File: src/rtl/operand_feeder_pkg.sv
// Shared definitions for the operand feeder:
// controller state encoding and abort timing.
package operand_feeder_pkg;

   typedef logic [2:0] state_t;

   localparam state_t S_COLLECT = 3'd0;
   localparam state_t S_START   = 3'd1;
   localparam state_t S_WAIT    = 3'd2;
   localparam state_t S_OUTPUT  = 3'd3;
   localparam state_t S_ABORT   = 3'd4;

   localparam int ABORT_RST_CYCLES = 2;

endpackage

File: src/rtl/feeder_watchdog.sv
// Cycle watchdog for the core handshake:
// expires on the TIMEOUT-th enabled cycle after clear.
module feeder_watchdog #(
   parameter int TIMEOUT = 256
) (
   input  logic clk_i,
   input  logic rst_ni,
   input  logic clr_i,
   input  logic en_i,
   output logic expire_o
);

   localparam int CW = $clog2(TIMEOUT);
   localparam logic [CW-1:0] LAST = CW'(TIMEOUT - 1);

   logic [CW-1:0] cnt_q, cnt_d;

   always_comb begin
      cnt_d = cnt_q;
      if (clr_i) begin
         cnt_d = '0;
      end else if (en_i && cnt_q != LAST) begin
         cnt_d = cnt_q + CW'(1);
      end
   end

   always_ff @(posedge clk_i or negedge rst_ni) begin
      if (!rst_ni) begin
         cnt_q <= '0;
      end else begin
         cnt_q <= cnt_d;
      end
   end

   assign expire_o = en_i && (cnt_q == LAST);

endmodule

File: src/rtl/operand_feeder.sv
// Gathers ICNT operands, runs one core operation
// under a watchdog and forwards the result.
module operand_feeder
   import operand_feeder_pkg::*;
#(
   parameter int BW      = 16,
   parameter int ICNT    = 2,
   parameter int TIMEOUT = 256
) (
   input  logic               CLK,
   input  logic               RST,
   input  logic [BW-1:0]      S_DATA,
   input  logic               S_VALID,
   output logic               S_READY,
   output logic               OP_RST,
   output logic               OP_ST,
   input  logic               OP_RD,
   input  logic [BW-1:0]      OP_RES,
   output logic [ICNT*BW-1:0] OP_IN,
   output logic [BW-1:0]      M_DATA,
   output logic               M_ERR,
   output logic               M_VALID,
   input  logic               M_READY
);

   localparam int IW  = (ICNT > 1) ? $clog2(ICNT) : 1;
   localparam int ACW = 2;
   localparam logic [IW-1:0]  IDX_LAST = IW'(ICNT - 1);
   localparam logic [ACW-1:0] AB_LAST  = ACW'(ABORT_RST_CYCLES - 1);

   state_t              state_q, state_d;
   logic [IW-1:0]       idx_q, idx_d;
   logic [ICNT*BW-1:0]  op_in_q, op_in_d;
   logic [BW-1:0]       m_data_q, m_data_d;
   logic                m_err_q, m_err_d;
   logic                m_valid_q, m_valid_d;
   logic [ACW-1:0]      ab_cnt_q, ab_cnt_d;
   logic                init_q;
   logic                wd_expire;

   feeder_watchdog #(
      .TIMEOUT (TIMEOUT)
   ) u_wd (
      .clk_i    (CLK),
      .rst_ni   (RST),
      .clr_i    (state_q == S_START),
      .en_i     (state_q == S_WAIT),
      .expire_o (wd_expire)
   );

   always_comb begin
      state_d   = state_q;
      idx_d     = idx_q;
      op_in_d   = op_in_q;
      m_data_d  = m_data_q;
      m_err_d   = m_err_q;
      m_valid_d = m_valid_q;
      ab_cnt_d  = ab_cnt_q;
      unique case (state_q)
         S_COLLECT: begin
            if (S_VALID && S_READY) begin
               for (int i = 0; i < ICNT; i++) begin
                  if (IW'(i) == idx_q) op_in_d[i*BW +: BW] = S_DATA;
               end
               if (idx_q == IDX_LAST) begin
                  idx_d   = '0;
                  state_d = S_START;
               end else begin
                  idx_d = idx_q + IW'(1);
               end
            end
         end
         S_START: state_d = S_WAIT;
         S_WAIT: begin
            // A done level seen in START belongs to the previous op.
            if (OP_RD) begin
               m_data_d  = OP_RES;
               m_err_d   = 1'b0;
               m_valid_d = 1'b1;
               state_d   = S_OUTPUT;
            end else if (wd_expire) begin
               ab_cnt_d = '0;
               state_d  = S_ABORT;
            end
         end
         S_ABORT: begin
            if (ab_cnt_q == AB_LAST) begin
               m_data_d  = '0;
               m_err_d   = 1'b1;
               m_valid_d = 1'b1;
               state_d   = S_OUTPUT;
            end else begin
               ab_cnt_d = ab_cnt_q + ACW'(1);
            end
         end
         S_OUTPUT: begin
            if (M_READY) begin
               m_valid_d = 1'b0;
               state_d   = S_COLLECT;
            end
         end
         default: state_d = S_COLLECT;
      endcase
   end

   always_ff @(posedge CLK or negedge RST) begin
      if (!RST) begin
         state_q   <= S_COLLECT;
         idx_q     <= '0;
         op_in_q   <= '0;
         m_data_q  <= '0;
         m_err_q   <= 1'b0;
         m_valid_q <= 1'b0;
         ab_cnt_q  <= '0;
         init_q    <= 1'b1;
      end else begin
         state_q   <= state_d;
         idx_q     <= idx_d;
         op_in_q   <= op_in_d;
         m_data_q  <= m_data_d;
         m_err_q   <= m_err_d;
         m_valid_q <= m_valid_d;
         ab_cnt_q  <= ab_cnt_d;
         init_q    <= 1'b0;
      end
   end

   assign S_READY = (state_q == S_COLLECT) && !init_q;
   assign OP_RST  = init_q || (state_q == S_ABORT);
   assign OP_ST   = (state_q == S_START);
   assign OP_IN   = op_in_q;
   assign M_DATA  = m_data_q;
   assign M_ERR   = m_err_q;
   assign M_VALID = m_valid_q;

endmodule
File: config.mk
export PLATFORM = ihp-sg13g2
export DESIGN_NAME = operand_feeder
export DESIGN_NICKNAME = d
export VERILOG_FILES = /design/src/rtl/operand_feeder_pkg.sv /design/src/rtl/feeder_watchdog.sv /design/src/rtl/operand_feeder.sv
export SDC_FILE = /design/constraint.sdc
export NUM_CORES = 1
export LEC_CHECK = 0
export BUFFER_PORTS_ARGS = -buffer_cell sg13g2_buf_2
export CORE_MARGIN = 18
export CORE_UTILIZATION = 40
export DETAILED_ROUTE_END_ITERATION = 10
export HOLD_SLACK_MARGIN = 0.03
export PLACE_DENSITY = 0.65
export SLEW_MARGIN = 25
export SYNTH_ARGS = -nofsm -noshare
export SYNTH_HDL_FRONTEND = slang
export SYNTH_SLANG_ARGS = --single-unit
export TNS_END_PERCENT = 20
File: constraint.sdc
create_clock -name CLK -period 2.1 [get_ports CLK]
set_clock_uncertainty 0.15 [all_clocks]
set_input_delay 0 -clock CLK [delete_from_list [all_inputs] [get_ports CLK]]
set_output_delay 0 -clock CLK [all_outputs]
set_load 0.03 [all_outputs]
# --- After elaboration in Yosys (flattened, before gate mapping) ---
# Index checks and enable logic that the tools add are counted.
totals:
  in_bits: 37
  wordCells: 70
  output_inout_bits: 53
  ff_bits: 65
classes:
  bitwise: 1
  n_reduce_logical: 17
  n_addsub: 3
  mux: 23
  n_eq_ne: 16
op_table:
  columns: ["op", "n"]
  rows:
  - ["16-bit two-way mux", 2]
  - ["16-bit one-hot mux with 2 select lines", 1]
  - ["3-bit two-way mux", 6]
  - ["8-bit two-way mux", 2]
  - ["2-bit inequality test, second input constant", 8]
  - ["3-bit one-hot mux with 5 select lines", 1]
  - ["3-bit AND reduction", 3]
  - ["8-bit by 1-bit adder with 8-bit output, second input constant", 1]
  - ["8-bit == test, second input constant", 1]
  - ["8-bit inequality test, second input constant", 1]
  - ["4-bit AND reduction", 2]
  - ["3-bit by 2-bit == test with 1-bit output, second input constant", 2]
  - ["2-bit two-way mux", 3]
  - ["1-bit two-way mux", 5]
  - ["5-bit AND reduction", 1]
  - ["1-bit logical AND", 4]
  - ["2-bit one-hot mux with 2 select lines", 1]
  - ["2-bit nonzero test", 2]
  - ["3-bit by 1-bit == test with 1-bit output, second input constant", 1]
  - ["3-bit == test, second input constant", 1]
  - ["3-bit zero test", 1]
  - ["3-bit inequality test, second input constant", 1]
  - ["1-bit one-hot mux with 3 select lines", 1]
  - ["3-bit nonzero test", 1]
  - ["other kinds (8)", 8]

# --- Logic depth before layout (Yosys ltp) ---
# Gate-level depths: netlist of the first run.
logic_depth:
  ltp_word: 5
  depth_mapped: 7

# --- Cells and area by module ---
# A second synthesis of the first run with hierarchy kept.
hier_totals:
  cells_unflattened: 238
  hier_area_um2: 5163.7
by_module_without_submodules:
  columns: ["mod", "n_inst", "cells_each", "seq_area_each_um2", "area_each_um2"]
  rows:
  - ["operand_feeder", 1, 193, 2792.4, 4392.6]
  - ["feeder_watchdog", 1, 45, 391.9, 771.1]

# --- Worst setup path after synthesis of the first run ---
# Ideal clock, no wire load.
synth_timing:
  path_type: "register to register"
  start: "register state_q[0]"
  end: "register op_in_q[16], in the netlist OP_IN[16]"
  required_ns: 1.831
  period_less_slack_ns: 1.292
  path_slack_ns: 0.808
  arrival_time_ns: 1.023
  setup_time_ns: 0.119
  stages_incl_launch_ff: 8
  cell_sequence: "dfrbpq_1 buf_16 nor2_2 and3_1 nand3_1 buf_4 buf_8 mux2_1"
synth_via:
  elab_chain_cells: 4
synth_lines:
  columns: ["item", "line_no", "text"]
  rows:
  - ["from (decl)", "operand_feeder.sv:31", "state_t state_q, state_d;"]
  - ["from (signal assigned)", "operand_feeder.sv:117", "state_q <= state_d;"]
  - ["3-bit zero test", "operand_feeder.sv:128", "assign S_READY = (state_q == S_COLLECT) && !init_q;"]
  - ["1-bit logical AND", "operand_feeder.sv:128", null]
  - ["named net S_READY", "operand_feeder.sv:14", "output logic S_READY,"]
  - ["1-bit logical AND", "operand_feeder.sv:61", "if (S_VALID && S_READY) begin"]
  - ["3-bit AND reduction (no source line)", null, null]
  - ["to (signal assigned)", "operand_feeder.sv:119", "op_in_q <= op_in_d;"]
  - ["to (decl)", "operand_feeder.sv:33", "logic [ICNT*BW-1:0] op_in_q, op_in_d;"]
# The timed path passes the listed nets, and every way through them passes these cells.
# A chain may end at the register's enable or synchronous reset.

# --- Worst setup path after layout of the first run ---
layout_timing:
  start: "register state_q[1]"
  end: "register m_data_q[2], in the netlist M_DATA[2]"
layout_via:
  elab_chain_cells: 3
  word_cells_on_any_way: 7
  cone_classes: "eq/ne: 4; mux: 1; reduce/logical: 2"
layout_lines:
  columns: ["item", "line_no", "text"]
  rows:
  - ["3-bit by 2-bit == test with 1-bit output / 3-bit == test (equally long branches)", "operand_feeder.sv:59", "unique case (state_q)"]
  - ["2-bit inequality test (no source line) / 2-bit nonzero test (equally long branches)", null, null]
  - ["3-bit AND reduction (no source line)", null, null]
  - ["to (signal assigned)", "operand_feeder.sv:120", "m_data_q <= m_data_d;"]
  - ["to (decl)", "operand_feeder.sv:34", "logic [BW-1:0] m_data_q, m_data_d;"]
# Several ways; a longest one is shown, not always the timed one.

==> summary.txt, run 1 <==
Yosys
  – Synthesized flop and latch total: 65
  – Commonest cells post-synth: dfrbpq_1 (65), mux2_1 (33), a21o_1 (18)
  – Most frequent cell after synthesis: dfrbpq_1
  – Main synth FF type: dfrbpq_1
  – Seq/Total Area, Yosys: 0.6217
  – Synth top area cells: dfrbpq_1 (62%), mux2_1 (12%), a21o_1 (4.5%), and2_1 (3.0%), buf_16 (2.7%)
  – Post-Synthesis Cells: 223
  – Syn nets: 260
  – Syn_area_per_cell: 22.97 um^2
  – Synth cell types: 31
  – Synthesized area: 5122 um^2
  – Post-synth top area cell: dfrbpq_1
  – Synth warnings: 1
  – Top-area cell type share of the netlist area: 0.6217

Clock tree
  – Worst-Skew Late Latency: 0.33 ns
  – PostCTS Resize Cnt: 0
  – CTS buffer count: 17
  – CTS root buffer: buf_4
  – H-Tree Depth: 4
  – Hold_buf cts: 44
  – CTS Buffer Depth: 2
  – Clock sinks: 65
  – Clock-pin slew on the worst setup and hold paths: 0.03 ns
  – Setup Buffers After CTS: 0
  – CTS tree: built

Power
  – Static Leak: 388.0 nW
  – Cell Pwr Density: 712.3 nW/um^2
  – Overall power: 5.032 mW
  – VDD IR max: 7.762 mV

Global route
  – All-Layer GR Usage: 0.06587
  – Global route total overflow: 0
  – First-pass GRT wire length: 15860 um
  – Vias in the first global route: 2365
  – Largest net degree at the start of global routing: 17
  – Antenna violations before repair: 0

Worst setup path
  – Worst Path Max Fanout: 8
  – Crit path launch: state_q[1]
  – Data required, critical path: 2.16 ns
  – Arrival time worst endpoint: 1.92 ns
  – Critical-path top delay cell: dlygate4sd3_1
  – CP Cell Sequence: buf_1 > nand2b_2 > nor3_2 > and2_1 > dlygate4sd3_1 > a21o_1 > dlygate4sd3_1
  – WS Path Type: register to register
  – Worst r2r src: state_q[1]
  – Crit end category: register
  – Worst setup SP type: register
  – Cell mode on critical path: dlygate4sd3_1
  – CP max stage delay: 0.37 ns

Route
  – Average vias per placed instance: 5.524
  – DR WL Metal4: 47 um
  – Detailed Route WL: 10320 um
  – WL/cell: 25.74 um
  – Starting DRC count in detailed routing: 109
  – First-pass detailed-route iteration total: 4
  – Detail Route Metal3 WL: 4018 um
  – Vias: 2215
  – Post-DRT Antenna Nets: 0
  – Residual DRC: 0
  – WL Metal2: 6257 um

Layout
  – Fin nets: 425
  – Multi-input gate area: 1657 um^2
  – Layout cell share with drive strength beyond 1: 0.2793
  – Layout filler cell count: 643
  – Final Cell Area: 7065 um^2
  – Final core utilization: 0.5714
  – N_diodes: 0
  – Synth-to-Final Area Change: 37.94%
  – Register area: 3184 um^2

Worst hold path
  – Worst Hold Class: primary input to register
  – Hold_sp: S_DATA[11]

Floorplanning
  – I/O pin cnt: 90
  – Die height: 149.2 um
  – FP Rows: 29
  – DIE AREA: 22250 um^2
  – Initial Util: 0.4142
  – Tapcells: 0
  – Core Region: 12370 um^2
  – Horiz. Die Dim: 149.2 um

Placed design
  – Place WS: 0.6166 ns
  – PortBufs: 89
  – Gpl congestion: 0.5079
  – DP Area: 5873 um^2
  – Post-DP HPWL: 7323 um

Job
  – Max-cap viol count: 0

STA
  – Final TNS setup: 0 ns
  – Final worst slack: 0.2392 ns
  – Final Max Slew Viols: 0
  – Max-fanout violation count: 1
  – Relative slew slack: 0.8872
  – Max Fclk: 537.4 MHz
  – Fin crit share: 0.8861
  – RSZ-0062 raised after global routing: no
  – Setup-failing EPs final: 0
  – Fin. Hold Viols: 0
  – Worst-margin pin slew: 0.2828 ns
  – Tmin final: 1.861 ns

Status
  – Failing checks: fanout limit
  – Outcome: complete, but fails checks
path summary, 6_finish.rpt:
check	end	slack [ns]	cells past startpoint
min in group asynchronous	M_DATA[9]	0.09	2
hold / removal	OP_IN[11]	0.08	3
setup / recovery	M_DATA[2]	0.24	7
setup reg to reg	M_DATA[2]	0.24	7
max in group asynchronous	OP_IN[5]	1.08	5
hold reg to reg	M_ERR	0.15	2
cells by family after synthesis:
kind of cell	share of synthesized area
simple gates	0.1197
buf+inv	0.05349
xor+xnor	0.002834
flops	0.6217
mux	0.1169
compound gates	0.08395
other cells	0.001417
layout make-up:
| type | instances | share of cell area |
|---|---|---|
| timing repair buffer | 155 | 0.2396 |
| clock buffer | 17 | 0.05547 |
| tie | 1 | 0.001027 |
| inverter | 9 | 0.007191 |
| multi-input combinational | 139 | 0.2345 |
| clock inverter | 15 | 0.01156 |
| sequential | 65 | 0.4507 |
cells in the final DEF, fill, tap and decap left out, drive strengths merged:
cell type and n:
o21ai 14, buf 128, a21oi 7, nand2b 4, nor2 8, dlygate4sd3 44, a22oi 1, mux2 33
xnor2 1, nand2 8, or2 3, inv 24, tiehi 1, nor3 7, nand4 2, nor4 2
and4 2, and3 2, a21o 18, nand3 7, nor2b 3, and2 17, dfrbpq 65
worst max-delay path, delay by kind of cell (launching register included):
kind                   cells  cell delay [ns]
AOI/OAI and AO/OA          1             0.08
buffers and inverters      3             0.91
DFF                        1             0.20
and+or+nand+nor            3             0.42
stage by stage:
step                      hold WS, ns  std cells
final                         0.08155        401
after global routing          0.06281        401
after CTS                     0.06198        401
after detailed placement      0.05375        325
after global placement        0.05289        325
after floorplan              -0.05299        223
power by group:
group / internal, mW / switching, mW
clock: 0.595 / 0.372
sequential: 2.37 / 0.181
combinational: 0.686 / 0.825
registers in the layout (all words and copies together), names as in the netlist:
name        cells
ab_cnt_q        2
M_VALID         1
idx_q           1
M_DATA         16
init_q          1
u_wd.cnt_q      8
M_ERR           1
state_q         3
OP_IN          32
metal layers:
layer,vias up,global-route usage,part of all wire
Metal1,1169,-,-
Metal3,14,0.09347,0.39
Metal2,1032,0.1802,0.61
Metal4,0,0,0.0046
Metal5,-,0,0
No activity file was read; power rests on OpenSTA's default activity.
==> run 2: changes to the inputs <==
Settings changed: CORE_ASPECT_RATIO set to 1.5, CORE_MARGIN 18 to 20.
==> run 2 against run 1 <==
Compared with the run above: the flow still finishes with violations (fanout limit); hold slack improved by 0.0012 ns; via count fell by 1.7%; core utilization rose by 0.44 points; critical path type unchanged; largest power group unchanged.
==> summary.txt, run 2 (same netlist as run 1, synthesis figures left out) <==
Floorplanning
  – Initial Util: 0.4201
  – DIE AREA: 23640 um^2
  – I/O pin cnt: 90
  – Core Region: 12190 um^2
  – Horiz. Die Dim: 132.4 um
  – Die height: 178.6 um
  – FP Rows: 35
  – Tapcells: 0

Route
  – Residual DRC: 0
  – Detail Route Metal3 WL: 4590 um
  – DR WL Metal4: 52 um
  – First-pass detailed-route iteration total: 4
  – WL Metal2: 5907 um
  – WL/cell: 26.51 um
  – Detailed Route WL: 10550 um
  – Starting DRC count in detailed routing: 95
  – Average vias per placed instance: 5.470
  – Post-DRT Antenna Nets: 0
  – Vias: 2177

STA
  – Max-fanout violation count: 1
  – Relative slew slack: 0.8870
  – Final TNS setup: 0 ns
  – Worst-margin pin slew: 0.2834 ns
  – Fin crit share: 0.8757
  – Final worst slack: 0.2611 ns
  – RSZ-0062 raised after global routing: no
  – Final Max Slew Viols: 0
  – Setup-failing EPs final: 0
  – Tmin final: 1.839 ns
  – Fin. Hold Viols: 0
  – Max Fclk: 543.8 MHz
  – Hold slack: 0.08272 ns

Job
  – Max-cap viol count: 0

Layout
  – Max FFs per register: 32
  – Multi-input gate area: 1657 um^2
  – Fin nets: 422
  – Fin cells: 398
  – Synth-to-Final Area Change: 37.05%
  – Most frequent cells in the layout: buf_2 (90), dfrbpq_1 (65), dlygate4sd3_1 (42)
  – Layout cell share with drive strength beyond 1: 0.2814
  – Commonest non-fill, non-tap cell in the layout: buf_2
  – Register area: 3184 um^2
  – N_diodes: 0
  – Layout filler cell count: 625

Global route
  – First-pass GRT wire length: 15900 um
  – Antenna violations before repair: 0
  – All-Layer GR Usage: 0.06250
  – Global route total overflow: 0
  – Largest net degree at the start of global routing: 17
  – Vias in the first global route: 2407

Worst setup path
  – Arrival time worst endpoint: 1.90 ns
  – Worst Path Max Fanout: 8
  – Data required, critical path: 2.16 ns
  – Crit end category: register
  – Worst setup SP type: register
  – WS Path Type: register to register

Clock tree
  – CTS buffer count: 17
  – CTS tree: built
  – PostCTS Resize Cnt: 0
  – CTS root buffer: buf_4
  – Clock-pin slew on the worst setup and hold paths: 0.03 ns
  – Clock sinks: 65
  – Worst-Skew Late Latency: 0.33 ns
  – H-Tree Depth: 4
  – CTS Buffer Depth: 2

Placed design
  – Placed Cells: 324
  – PortBufs: 89
  – Gpl congestion: 0.5292
  – Place WS: 0.7729 ns
  – Post-DP HPWL: 7522 um

Worst hold path
  – Worst Hold Class: primary input to register

Power
  – Static Leak: 382.6 nW
  – Cell Pwr Density: 713.4 nW/um^2
  – VDD IR max: 5.280 mV
  – Overall power: 5.008 mW

Status
  – Outcome: complete, but fails checks
  – Failing checks: fanout limit
run 2: through the flow:
step	instance area, um^2	util
after floorplan	5122	-
after global placement	5861	0.4807
after detailed placement	5861	0.4807
after CTS	7020	0.5757
after global routing	7020	0.5757
final	7020	0.5757
run 2: report_power, final:
part           switching, mW  internal [mW]
registers              0.178           2.37
logic                  0.836          0.660
clock network          0.367          0.595
total                   1.38           3.63
run 2: layout make-up:
type | instances | area share
Inverter | 9 | 0.007237
Timing Repair Buffer | 152 | 0.2347
Multi-Input combinational cell | 139 | 0.2360
Tie cell | 1 | 0.001034
Clock inverter | 15 | 0.01163
Sequential cell | 65 | 0.4536
Clock buffer | 17 | 0.05583
run 2: timing repair:
item | in CTS | in global routing
endpoints found under the hold margin | 70 | 0
hold buffers | 42 | 0
setup buffers | 0 | 0
endpoints found under the setup margin | 0 | 0
run 2: metal layers:
layer / part of all wire / track usage / up-vias
Metal5: 0 / 0 / -
Metal4: 0.0049 / 0 / 0
Metal3: 0.44 / 0.09369 / 14
Metal2: 0.56 / 0.1660 / 1000
Metal1: - / - / 1163
run 2: final timing paths:
| path | from | endpoint | slack, ns | cells after the start |
|---|---|---|---|---|
| min reg2reg | ab_cnt_q[1] | ab_cnt_q[1] | 0.14 | 2 |
| min | S_DATA[7] | OP_IN[23] | 0.08 | 3 |
| max in group asynchronous | RST | idx_q | 1.08 | 5 |
| max reg2reg | state_q[1] | M_DATA[0] | 0.26 | 7 |
| min in group asynchronous | RST | OP_IN[16] | 0.10 | 2 |
| max | state_q[1] | M_DATA[0] | 0.26 | 7 |
run 2: critical path, cell delays in order, from the launching register on:
cell and delay, ns:
dfrbpq_1 0.20, buf_1 0.17, nand2b_2 0.13, nor3_2 0.15
and2_1 0.12, dlygate4sd3_1 0.36, a21o_1 0.07, dlygate4sd3_1 0.36
